$ cat config.mk
export PLATFORM = ihp-sg13g2
export DESIGN_NAME = if_fetch_unit
export DESIGN_NICKNAME = d
export VERILOG_FILES = /design/src/rtl/if_fetch_unit.sv
export SDC_FILE = /design/constraint.sdc
export NUM_CORES = 1
export LEC_CHECK = 0
export BUFFER_PORTS_ARGS = -buffer_cell sg13g2_buf_4
export CAP_MARGIN = 5
export CORE_UTILIZATION = 45
export CTS_CLUSTER_SIZE = 8
export DETAILED_ROUTE_END_ITERATION = 6
export GPL_TIMING_DRIVEN = 0
export PLACE_DENSITY = 0.88
export SYNTH_ARGS = -nofsm -noshare
export SYNTH_HDL_FRONTEND = slang
export SYNTH_SLANG_ARGS = --single-unit
$ cat constraint.sdc
create_clock -name clk -period 2.5 [get_ports clk]
set_input_delay 0.375 -clock clk [delete_from_list [all_inputs] [get_ports clk]]
set_output_delay 0.375 -clock clk [all_outputs]
set_load 0.01 [all_outputs]
$ cat src/rtl/if_fetch_unit.sv
// rtl/if_fetch_unit.sv - instruction-fetch initiator for the IF stage
//
// Owns the program counter, drives the word address to a combinational
// instruction memory and captures each fetched word plus its next-PC into
// the IF/ID register, handed to decode with a valid/ready handshake.
// Handles stall, branch redirect/flush and halt-word detection.
//
// Ports:
//   clk          system clock, rising edge
//   rst_n        synchronous active-low reset
//   mem_addr     word address to instruction memory (zero-extended pc)
//   mem_data     instruction word for mem_addr, same cycle
//   redirect     branch/jump taken: flush IF/ID and reload pc
//   redirect_pc  new pc, low log2(DEPTH) bits used
//   out_valid    IF/ID holds a valid instruction
//   out_ready    decode accepts the instruction this cycle
//   out_instr    fetched instruction
//   out_npc      (fetch pc + 1) mod DEPTH, zero-extended
//   halted       fetch stopped on HALT_WORD
//   fetch_count  number of fetches performed, wraps at 2^32

module if_fetch_unit #(
  parameter int          DEPTH     = 128,
  parameter int          RESET_PC  = 0,
  parameter logic [31:0] HALT_WORD = 32'hFFFF_FFFF
) (
  input  logic        clk,
  input  logic        rst_n,
  output logic [31:0] mem_addr,
  input  logic [31:0] mem_data,
  input  logic        redirect,
  input  logic [31:0] redirect_pc,
  output logic        out_valid,
  input  logic        out_ready,
  output logic [31:0] out_instr,
  output logic [31:0] out_npc,
  output logic        halted,
  output logic [31:0] fetch_count
);

  localparam int AW = (DEPTH > 1) ? $clog2(DEPTH) : 1;
  localparam logic [AW-1:0] RESET_PC_W = AW'(RESET_PC);

  typedef enum logic {
    RUN  = 1'b0,
    HALT = 1'b1
  } state_t;

  state_t        state;
  logic [AW-1:0] pc;
  logic [AW-1:0] pc_inc;
  logic          adv;
  logic          is_halt_word;

  // Only the low AW bits of the redirect target address the memory.
  logic unused_redirect_bits;
  assign unused_redirect_bits = ^redirect_pc[31:AW];

  // AW-bit addition wraps modulo DEPTH because DEPTH is a power of two.
  assign pc_inc       = pc + AW'(1);
  assign mem_addr     = {{(32-AW){1'b0}}, pc};
  assign is_halt_word = (mem_data == HALT_WORD);

  // The IF/ID slot can take a new word when empty or being drained.
  assign adv = (state == RUN) && (!out_valid || out_ready);

  always_ff @(posedge clk) begin
    if (!rst_n) begin
      pc          <= RESET_PC_W;
      out_valid   <= 1'b0;
      out_instr   <= 32'd0;
      out_npc     <= 32'd0;
      halted      <= 1'b0;
      fetch_count <= 32'd0;
      state       <= RUN;
    end else if (redirect) begin
      // Flush: whatever sits in IF/ID is dropped, even if accepted now.
      pc        <= redirect_pc[AW-1:0];
      out_valid <= 1'b0;
      state     <= RUN;
      halted    <= 1'b0;
    end else if (adv) begin
      out_instr   <= mem_data;
      out_npc     <= {{(32-AW){1'b0}}, pc_inc};
      out_valid   <= 1'b1;
      fetch_count <= fetch_count + 32'd1;
      if (is_halt_word) begin
        // pc stays on the halt word; the word itself is still presented.
        state  <= HALT;
        halted <= 1'b1;
      end else begin
        pc <= pc_inc;
      end
    end else if ((state == HALT) && out_valid && out_ready) begin
      out_valid <= 1'b0;
    end
  end

endmodule

$ cat ihp-sg13g2_excerpts/config.mk
# Some lines of ihp-sg13g2/config.mk
# The design's config.mk overrides what is set with ?=.
export DONT_USE_CELLS += \
sg13g2_lgcp_1 \
sg13g2_sighold \
sg13g2_slgcp_1 \
sg13g2_dfrbp_2
export MIN_ROUTING_LAYER    ?= Metal2
export MAX_ROUTING_LAYER    ?= Metal5
$ cat ihp-sg13g2_excerpts/tech.lef
# Some lines of ihp-sg13g2/lef/sg13g2_tech.lef
LAYER Metal1
  TYPE ROUTING ;
  DIRECTION HORIZONTAL ;
  PITCH 0.42 ;
  WIDTH 0.16 ;
END Metal1
LAYER Metal2
  TYPE ROUTING ;
  DIRECTION VERTICAL ;
  PITCH 0.48 ;
  WIDTH 0.20 ;
END Metal2
LAYER Metal3
  TYPE ROUTING ;
  DIRECTION HORIZONTAL ;
  PITCH 0.42 ;
  WIDTH 0.20 ;
END Metal3
LAYER Metal4
  TYPE ROUTING ;
  DIRECTION VERTICAL ;
  PITCH 0.48 ;
  WIDTH 0.20 ;
END Metal4
LAYER Metal5
  TYPE ROUTING ;
  DIRECTION HORIZONTAL ;
  PITCH 0.42 ;
  WIDTH 0.20 ;
END Metal5
# Some lines of ihp-sg13g2/lef/sg13g2_stdcell.lef
SITE CoreSite
  CLASS CORE ;
  SIZE 0.48 BY 3.78 ;
END CoreSite
$ cat ihp-sg13g2_excerpts/setRC.tcl
# Some lines of ihp-sg13g2/setRC.tcl
# kohm/um and pF/um, for estimates until the routed wires are extracted.
set_layer_rc -layer Metal2 -resistance 2.53519E-03 -capacitance 1.69121E-04
set_layer_rc -layer Metal3 -resistance 1.54329E-03 -capacitance 1.82832E-04
set_layer_rc -layer Metal4 -resistance 6.31424E-04 -capacitance 1.66454E-04
set_layer_rc -layer Metal5 -resistance 6.84051E-04 -capacitance 8.57431E-05
set_wire_rc -signal -resistance 2.07259E-03 -capacitance 1.73072E-04
set_wire_rc -clock -resistance 2.48603E-03 -capacitance 1.44812E-04
$ cat ihp-sg13g2_excerpts/cells.lib
/* Parts of the Liberty data used for synthesis and timing (excerpt, values as in the source). It
   holds, for a selection of cell families, the type with the most total area after synthesis of run
   1. It also covers part of the worst setup path after synthesis of run 1. Delay tables are given
   for some arcs of that path. The other tables are samples, cut to their first index points. Other
   cells, attributes and tables are omitted. */
/* ihp-sg13g2/lib/sg13g2_stdcell_typ_1p20V_25C.lib */
library (sg13g2_stdcell_typ_1p20V_25C) {
  delay_model : table_lookup;
  capacitive_load_unit (1,pf);
  leakage_power_unit : "1pW";
  time_unit : "1ns";
  voltage_unit : "1V";
  nom_temperature : 25;
  nom_voltage : 1.2;
  operating_conditions (sg13g2_stdcell_typ_1p20V_25C) {
    process : 1;
    temperature : 25;
    voltage : 1.2;
  }
  lu_table_template (TIMING_DELAY_7x7ds1) {
    variable_1 : input_net_transition;
    variable_2 : total_output_net_capacitance;
  }
  power_lut_template (passive_POWER_7x1ds1) {
    variable_1 : input_transition_time;
  }
  cell (sg13g2_a21oi_1) {
    area : 9.072;
    cell_leakage_power : 114.477;
    pin (Y) {
      direction : "output";
      function : "!((A1*A2)+B1)";
      timing () {
        related_pin : "A2";
        timing_sense : negative_unate;
        timing_type : combinational;
        cell_rise (TIMING_DELAY_7x7ds1) {
          index_1 ("0.0186, 0.0966, 0.174, 0.3294, 0.6408, 1.263, 2.5074");
          index_2 ("0.001, 0.0234, 0.039, 0.0648, 0.108, 0.18, 0.3");
          values ( \
            "0.0549455, 0.186451, 0.276798, 0.42621, 0.675843, 1.09195, 1.7847", \
            "0.0831245, 0.219637, 0.310125, 0.459486, 0.709508, 1.12567, 1.81979", \
            "0.100136, 0.247476, 0.338835, 0.488364, 0.738427, 1.15533, 1.84734", \
            "0.12236, 0.296557, 0.393826, 0.546295, 0.796906, 1.21322, 1.90683", \
            "0.149599, 0.375366, 0.487611, 0.654506, 0.914106, 1.33362, 2.02739", \
            "0.180584, 0.486707, 0.627909, 0.826543, 1.11728, 1.56075, 2.26428", \
            "0.221985, 0.635455, 0.826465, 1.08257, 1.43728, 1.94731, 2.70578" \
          );
        }
      }
    }
    pin (A1) {
      direction : "input";
      capacitance : 0.00301392;
    }
    pin (A2) {
      direction : "input";
      capacitance : 0.00304949;
    }
    pin (B1) {
      direction : "input";
      capacitance : 0.00287829;
    }
  }
  cell (sg13g2_buf_1) {
    area : 7.2576;
    cell_leakage_power : 110.317;
    pin (X) {
      direction : "output";
      function : "A";
    }
    pin (A) {
      direction : "input";
      capacitance : 0.00226339;
    }
  }
  cell (sg13g2_buf_2) {
    area : 9.072;
    pin (X) {
      direction : "output";
      function : "A";
      timing () {
        related_pin : "A";
        timing_sense : positive_unate;
        timing_type : combinational;
        cell_fall (TIMING_DELAY_7x7ds1) {
          index_1 ("0.0186, 0.0966, 0.174, 0.3294, 0.6408, 1.263, 2.5074");
          index_2 ("0.001, 0.0468, 0.078, 0.1296, 0.216, 0.36, 0.6");
          values ( \
            "0.0610477, 0.122568, 0.157706, 0.215185, 0.311077, 0.470558, 0.736255", \
            "0.0973287, 0.160149, 0.195372, 0.252816, 0.348678, 0.508213, 0.773823", \
            "0.121182, 0.185907, 0.221283, 0.278717, 0.374545, 0.533945, 0.799671", \
            "0.154834, 0.224317, 0.259635, 0.317004, 0.4127, 0.572011, 0.837483", \
            "0.200369, 0.278554, 0.314848, 0.371552, 0.466412, 0.625818, 0.890958", \
            "0.25536, 0.348347, 0.386094, 0.442896, 0.537948, 0.696205, 0.961124", \
            "0.323575, 0.436744, 0.478766, 0.539276, 0.635419, 0.794093, 1.05872" \
          );
        }
      }
    }
    pin (A) {
      direction : "input";
      capacitance : 0.00261926;
    }
  }
  cell (sg13g2_dfrbpq_1) {
    area : 48.9888;
    cell_leakage_power : 510.516;
    pin (Q) {
      direction : "output";
      function : "IQ";
    }
    pin (CLK) {
      direction : "input";
      capacitance : 0.00276968;
      internal_power () {
        rise_power (passive_POWER_7x1ds1) {
          index_1 ("0.0186, 0.0966, 0.174");
          values ( \
            "0.0110468, 0.0106605, 0.0106869" \
          );
        }
      }
    }
    pin (D) {
      direction : "input";
      capacitance : 0.00141962;
    }
    pin (RESET_B) {
      direction : "input";
      capacitance : 0.00508666;
    }
    ff (IQ,IQN) {
      clear : "RESET_B'";
      clocked_on : "CLK";
      next_state : "D";
    }
  }
  cell (sg13g2_nand2_1) {
    area : 7.2576;
    cell_leakage_power : 81.2456;
    pin (Y) {
      direction : "output";
      function : "!(A*B)";
    }
    pin (A) {
      direction : "input";
      capacitance : 0.00288593;
    }
    pin (B) {
      direction : "input";
      capacitance : 0.00297812;
    }
  }
  cell (sg13g2_nor4_2) {
    area : 21.7728;
    pin (Y) {
      direction : "output";
      function : "!(A+B+C+D)";
      timing () {
        related_pin : "B";
        timing_sense : negative_unate;
        timing_type : combinational;
        cell_rise (TIMING_DELAY_7x7ds1) {
          index_1 ("0.0186, 0.0966, 0.174, 0.3294, 0.6408, 1.263, 2.5074");
          index_2 ("0.001, 0.0468, 0.078, 0.1296, 0.216, 0.36, 0.6");
          values ( \
            "0.106402, 0.381209, 0.565723, 0.870422, 1.38039, 2.23012, 3.64633", \
            "0.131772, 0.407908, 0.592791, 0.898184, 1.40872, 2.25888, 3.6756", \
            "0.148284, 0.429142, 0.614416, 0.91995, 1.43094, 2.28123, 3.69725", \
            "0.171035, 0.469407, 0.655678, 0.961455, 1.47611, 2.32276, 3.73989", \
            "0.198486, 0.541047, 0.735455, 1.04524, 1.55715, 2.40812, 3.82583", \
            "0.229612, 0.652975, 0.869757, 1.19948, 1.724, 2.5772, 3.99471", \
            "0.283305, 0.82364, 1.08197, 1.45514, 2.02385, 2.90841, 4.33699" \
          );
        }
      }
    }
    pin (A) {
      direction : "input";
      capacitance : 0.00575888;
    }
    pin (B) {
      direction : "input";
      capacitance : 0.00571716;
    }
    pin (C) {
      direction : "input";
      capacitance : 0.00567206;
    }
    pin (D) {
      direction : "input";
      capacitance : 0.00553397;
    }
  }
}
---- Use of the excerpt's cells after synthesis of run 1 ----
cells by type
  cell              number  area (um2)
  dfrbpq_1          80      3919.1
  nand2_1           77      558.8
  a21oi_1           60      544.3
  buf_1             70      508.0
  nor4_2            1       21.8
  buf_2             2       18.1
  other types (22)  170     1752.6
  all cells         460     7322.8

---- Cell delays on the worst setup path before layout of run 1 ----
No wires, ideal clock.
launch
  kind .................................... input-to-reg
  input arrival ........................... 0.3750 ns
arcs
  cell     timing arc  edges         input slew (ns)  load (pF)  arc delay (ns)  output arrival (ns)
  buf_2    A -> X      fall -> fall  0.0000           0.0299     0.0911          0.4661
  nor4_2   B -> Y      fall -> rise  0.0572           0.0173     0.2173          0.6833
  nand4_1  C -> Y      rise -> fall  0.2108           0.0125     0.2296          0.9129
  buf_2    A -> X      fall -> fall  0.1834           0.0301     0.1646          1.0775
  or3_1    B -> X      fall -> fall  0.0620           0.0030     0.1505          1.2280
  a21oi_1  A2 -> Y     fall -> rise  0.0352           0.0014     0.0634          1.2914
end of the path
  arrival time ............................ 1.2914 ns
  required time ........................... 2.3738 ns
  path slack .............................. 1.0824 ns

==> results of run 1 <==
## worst register-to-register path, stage by stage, from the launching register on
cell	delay, ns
dfrbpq_1	0.23
nand4_1	0.16
nor4_2	0.30
nand4_1	0.35
buf_2	0.16
buf_1	0.14
or3_1	0.17
a21oi_1	0.08
## logic make-up after synthesis
group           synth area share [%]
flops                           53.5
buf+inv                         7.78
simple gates                    22.8
other cells                    0.198
compound gates                  10.6
xor+xnor                        5.15
## worst paths after layout
kind,start,to,depth (start not counted)
max,fetch_count[1],fetch_count[28],7
min,mem_data[18],out_instr[18],3
max reg2reg,fetch_count[1],fetch_count[28],7
min reg2reg,out_instr[9],out_instr[9],2
## Yosys cell counts (5+ instances only)
cell type / n
and4_1: 5
nor2_1: 29
xor2_1: 16
and2_1: 11
inv_1: 8
nand3_1: 16
o21ai_1: 16
buf_1: 70
nand4_1: 24
xnor2_1: 10
nand2_1: 77
or3_1: 11
a21oi_1: 60
dfrbpq_1: 80
## state kept, by name, summed over array words and instances, names as in the netlist
| register | flops |
|---|---|
| out_npc | 7 |
| state | 1 |
| fetch_count | 32 |
| out_valid | 1 |
| pc | 7 |
| out_instr | 32 |
## per-layer routing
layer	GRT usage [%]	vias to the layer above	wire, µm	share of wire (%)
Metal1	-	2032	-	-
Metal2	25.7	1681	10500	59
Metal3	12.9	71	6880	39
Metal4	0.295	0	436	2.5
Metal5	0	-	0	0
## area by class of cell
class                   count  area, µm²  area share (%)
clock buffers              17        392            3.72
inverters                   8       43.5           0.413
repair buffers            142       1900            18.0
flip-flops and latches     80       3920            37.2
tie cells                 130        943            8.95
plain buffers              72        526            4.99
multi-input cells         298       2820            26.7
## per-stage QoR
step / instances / cell area [µm²] / power, mW / hold WS, ns / setup slack (ns)
after floorplan: 588 / 8250 / 1.93 / 0.303 / 1.08
after global placement: 708 / 9990 / 2.05 / 0.290 / 0.788
after detailed placement: 730 / 10200 / 2.07 / 0.295 / 0.461
after CTS: 747 / 10500 / 2.87 / 0.203 / 0.737
after global routing: 747 / 10500 / 2.95 / 0.179 / 0.555
final: 747 / 10500 / 2.86 / 0.215 / 0.773
## where the power goes
part | internal [mW] | switching (mW) | total [mW]
sequential | 1.79 | 0.0236 | 1.81
combinational | 0.117 | 0.133 | 0.250
clock | 0.482 | 0.318 | 0.800
total | 2.38 | 0.475 | 2.86
==> impl_metrics.csv, run 1 <==
group,metric,value,unit
run_status,status,"complete, but fails checks",
run_status,violations,"max-fanout violations",
logic_synthesis,synth_ff_type,"dfrbpq_1",
power_and_ir_drop,power_density,271,mW/mm²
drt,vias_per_cell,5.07,
critical_path,criticalPathCategory,"register to register",
final_layout,fillerInstances,798,
drt,drt-initial-drc-count,191,
die,pin_count,198,
logic_synthesis,yosys_warnings,1,
power_and_ir_drop,p_leak,398,nW
cts,clk_path_buf_depth,2,
logic_synthesis,synth_top_cell_area_share,53.5,%
final_layout,syn_to_final_growth,44.0,%
power_and_ir_drop,vdd_drop_max,0.00466,V
cts,cts_root_buf,"buf_4",
worst_hold_path,worstHoldPathType,"primary input to register",
final_layout,layout_commonest_cell,"buf_4",
drt,vias,3784,
drt,ant_nets,0,
flow_run,maxCapViolCount,0,
sta,fin_crit_sh,69.1,%
critical_path,critPathMaxStageDelay,0.35,ns
critical_path,r2r_slack,0.77,ns
die,start_util,46.2,%
cts,cts_setup_buffers,0,
final_layout,nets,817,
cts,cts_hold_buffers,0,
final_layout,final_util,66.5,%
cts,post_cts_resize_count,0,
die,die_w,163,µm
critical_path,cpMostUsedCell,"nand4_1",
grt,overflow,0,
sta,slew_viol_final,0,
sta,layout_min_cycle_time,1.73,ns
place,gp_congestion,0.560,
logic_synthesis,synthTopCellsByArea,"dfrbpq_1, nand2_1, a21oi_1",
sta,slew_headroom,80.3,%
grt,grt_use_total,9.33,%
final_layout,num_antenna_cells,0,
critical_path,crit_required,2.70,ns
critical_path,crit_family,"simple AND/OR/NAND/NOR gates",
die,rows,33,
critical_path,endpoint_kind,"register",
sta,fmax,579,MHz
final_layout,final_cell_mix,"buf_4, buf_1, dfrbpq_1, tiehi, nand2_1",
cts,numCtsBuffers,17,
final_layout,drive_gt1_share,18.7,%
sta,final_hold_viol_count,0,
drt,routedWlPerCell,23.8,µm
logic_synthesis,ys_seq_elements,80,
sta,grt_setup_unrepaired,"no",
logic_synthesis,syn_inst,460,
drt,drc,0,
critical_path,cp_max_fo,8,
die,tap_cells,0,
place,numPortBuffers,120,
sta,worst_pin_slew,0.493,ns
critical_path,cp-start-kind,"register",
critical_path,critPathBufInv,2,
sta,drv_fanout,1,
critical_path,path_cells,"nand4_1 -> nor4_2 -> nand4_1 -> buf_2 -> buf_1 -> or3_1 -> a21oi_1",
cts,h-tree-depth,4,
cts,cts_tree,"built",
grt,grt_pass1_vias,3886,
sta,fin_tns_setup,0,ns
grt,grt_max_degree,17,
drt,drt-total-wl,17800,µm
sta,clock_skew,0.00658,ns
grt,antenna_found_initial,0,
logic_synthesis,ys_types,28,
critical_path,arrival,1.93,ns
cts,clk_latency,0.33,ns
logic_synthesis,synth.avg_cell_area,15.9,µm²
logic_synthesis,syn_area,0.00732,mm²
cts,cts.sinks,80,
die,chipHeight,163,µm
die,die_area,0.0264,mm²
drt,drtPass1Iterations,4,
grt,grt_pass1_wl,27500,µm
logic_synthesis,yosysTopAreaCell,"dfrbpq_1",
sta,setup_viol,0,
critical_path,cp_slowest_cell,"nand4_1",
cts,clk_pin_slew_worst_paths,0.03,ns
logic_synthesis,seq_area_frac_synth,53.5,%
place,hpwl,14900,µm
die,coreArea,0.0159,mm²
Power figures use the tool's default switching activity.
==> run 2, diff against run 1 <==
==> constraint.sdc (replaced) <==
create_clock -name clk -period 1.7 [get_ports clk]
set_input_delay 0.255 -clock clk [delete_from_list [all_inputs] [get_ports clk]]
set_output_delay 0.255 -clock clk [all_outputs]
set_load 0.01 [all_outputs]
==> run 2 against run 1 <==
  * The run still ends with max-fanout violations unresolved
  * Global-route usage is essentially flat
  * Count of clock-buffer cells in the layout unchanged
  * Sequential share of layout area down 0.13 points
  * Worst hold slack got worse by 0.12 ns
  * Sequential cell count did not move
  * Die area is the same
  * Largest cell class unchanged
  * Largest power group unchanged
==> impl_metrics.csv, run 2 (synthesized netlist as in run 1, its figures left out) <==
group,metric,value,unit
run_status,status,"complete, but fails checks",
run_status,violations,"max-fanout violations",
die,start_util,46.2,%
final_layout,fillerInstances,797,
die,chipHeight,163,µm
grt,grt_use_total,9.35,%
power_and_ir_drop,total_power,4.21,mW
die,coreArea,0.0159,mm²
grt,grt_pass1_vias,3892,
final_layout,syn_to_final_growth,44.5,%
cts,cts_tree,"built",
critical_path,cp-start-kind,"register",
drt,routed-wl-metal4,692,µm
power_and_ir_drop,power_density,398,mW/mm²
final_layout,final_util,66.7,%
critical_path,r2r_slack,0.16,ns
die,rows,33,
critical_path,arrival,1.75,ns
power_and_ir_drop,p_leak,396,nW
final_layout,layout_commonest_cell,"buf_4",
cts,clk_latency,0.34,ns
cts,h-tree-depth,4,
critical_path,r2r-start,"fetch_count[1]",
sta,worst_pin_slew,0.456,ns
critical_path,crit_start,"fetch_count[1]",
final_layout,top_regs,"fetch_count: 32 flops, out_instr: 32 flops",
drt,drc,0,
worst_hold_path,worstHoldPathType,"primary input to register",
drt,vias_per_cell,5.08,
place,gp_congestion,0.560,
drt,drt-initial-drc-count,188,
critical_path,r2r_end,"fetch_count[28]",
drt,ant_nets,0,
critical_path,r2r_cells,8,
grt,antenna_found_initial,0,
flow_run,maxCapViolCount,0,
cts,cts_root_buf,"buf_4",
cts,clk_pin_slew_worst_paths,0.03,ns
drt,highest_layer,"Metal5",
die,die_area,0.0264,mm²
die,pin_count,198,
drt,routedWlPerCell,23.7,µm
sta,setup_viol,0,
place,hpwl,14900,µm
sta,fmax,648,MHz
sta,drv_fanout,1,
drt,wl_metal2,10300,µm
final_layout,final_cell_mix,"buf_4, buf_1, dfrbpq_1, tiehi, nand2_1",
sta,slew_headroom,81.8,%
drt,wl_metal3,6860,µm
place,numPortBuffers,120,
die,tap_cells,0,
grt,grt_max_degree,17,
drt,vias,3819,
sta,clock_skew,0.00711,ns
critical_path,crit_end,"fetch_count[28]",
sta,slew_viol_final,0,
final_layout,drive_gt1_share,18.8,%
critical_path,cp_max_fo,8,
final_layout,num_antenna_cells,0,
critical_path,endpoint_kind,"register",
sta,final_hold_viol_count,0,
grt,overflow,0,
grt,grt_pass1_wl,27500,µm
cts,clk_path_buf_depth,2,
cts,numCtsBuffers,17,
sta,layout_min_cycle_time,1.54,ns
power_and_ir_drop,vdd_drop_max,0.00687,V
final_layout,nets,822,
critical_path,crit_required,1.90,ns
drt,drtPass1Iterations,4,
drt,drt-total-wl,17900,µm
cts,post_cts_resize_count,0,
cts,cts.sinks,80,
sta,grt_setup_unrepaired,"no",
critical_path,criticalPathCategory,"register to register",
sta,fin_crit_sh,90.7,%
die,die_w,163,µm
==> run 2: power by group <==
group	switching [mW]	internal, mW
clock network	0.471	0.709
registers	0.0346	2.63
logic	0.194	0.172
==> run 2: through the flow <==
step	setup WS, ns	hold slack (ns)	area, µm²	instances	setup TNS (ns)
2_1_floorplan	0.402	0.303	8250	588	0
3_3_place_gp	0.108	0.290	9990	708	0
3_5_place_dp	-0.219	0.295	10200	730	-4.78
4_1_cts	0.101	0.0833	10600	749	0
5_1_grt	0.00708	0.0593	10600	752	0
6_report	0.158	0.0934	10600	752	0
==> run 2: cell type report <==
type / instances / area [µm²] / share of cell area, %
buffer: 72 / 526 / 4.97
clock buffer: 17 / 392 / 3.70
inverter: 8 / 43.5 / 0.411
multi-input combinational: 298 / 2820 / 26.6
sequential: 80 / 3920 / 37.0
tie: 130 / 943 / 8.91
timing repair buffer: 147 / 1940 / 18.3
==> run 2: how the worst min path moves through the flow <==
stage / from / end / slack (ns) / cells past startpoint
5_1_grt: mem_data[20] / out_instr[20] / 0.06 / 3
3_5_place_dp: out_instr[5] / out_instr[5] / 0.29 / 2
3_3_place_gp: out_instr[17] / out_instr[17] / 0.29 / 2
6_report: mem_data[18] / out_instr[18] / 0.09 / 3
4_1_cts: mem_data[18] / out_instr[18] / 0.08 / 3
2_1_floorplan: out_instr[0] / out_instr[0] / 0.30 / 2
==> run 2: worst max-delay path: stages (launching register included) <==
cell and delay [ns]:
dfrbpq_1 0.23, nand4_1 0.17, nor4_2 0.25, nand4_1 0.17, buf_2 0.12, buf_2 0.08
buf_1 0.14, or3_1 0.17, a21oi_1 0.08
==> run 2: layer usage <==
layer / GRT usage [%] / vias to the layer above
Metal1: - / 2044
Metal2: 25.8 / 1681
Metal3: 12.9 / 91
Metal4: 0.295 / 3
Metal5: 0 / -
==> run 2: timing repair <==
action | in CTS | in global routing
hold buffers | 0 | 0
pin swaps | 1 | 1
setup endpoints to repair | 4 | 3
setup buffers | 2 | 3
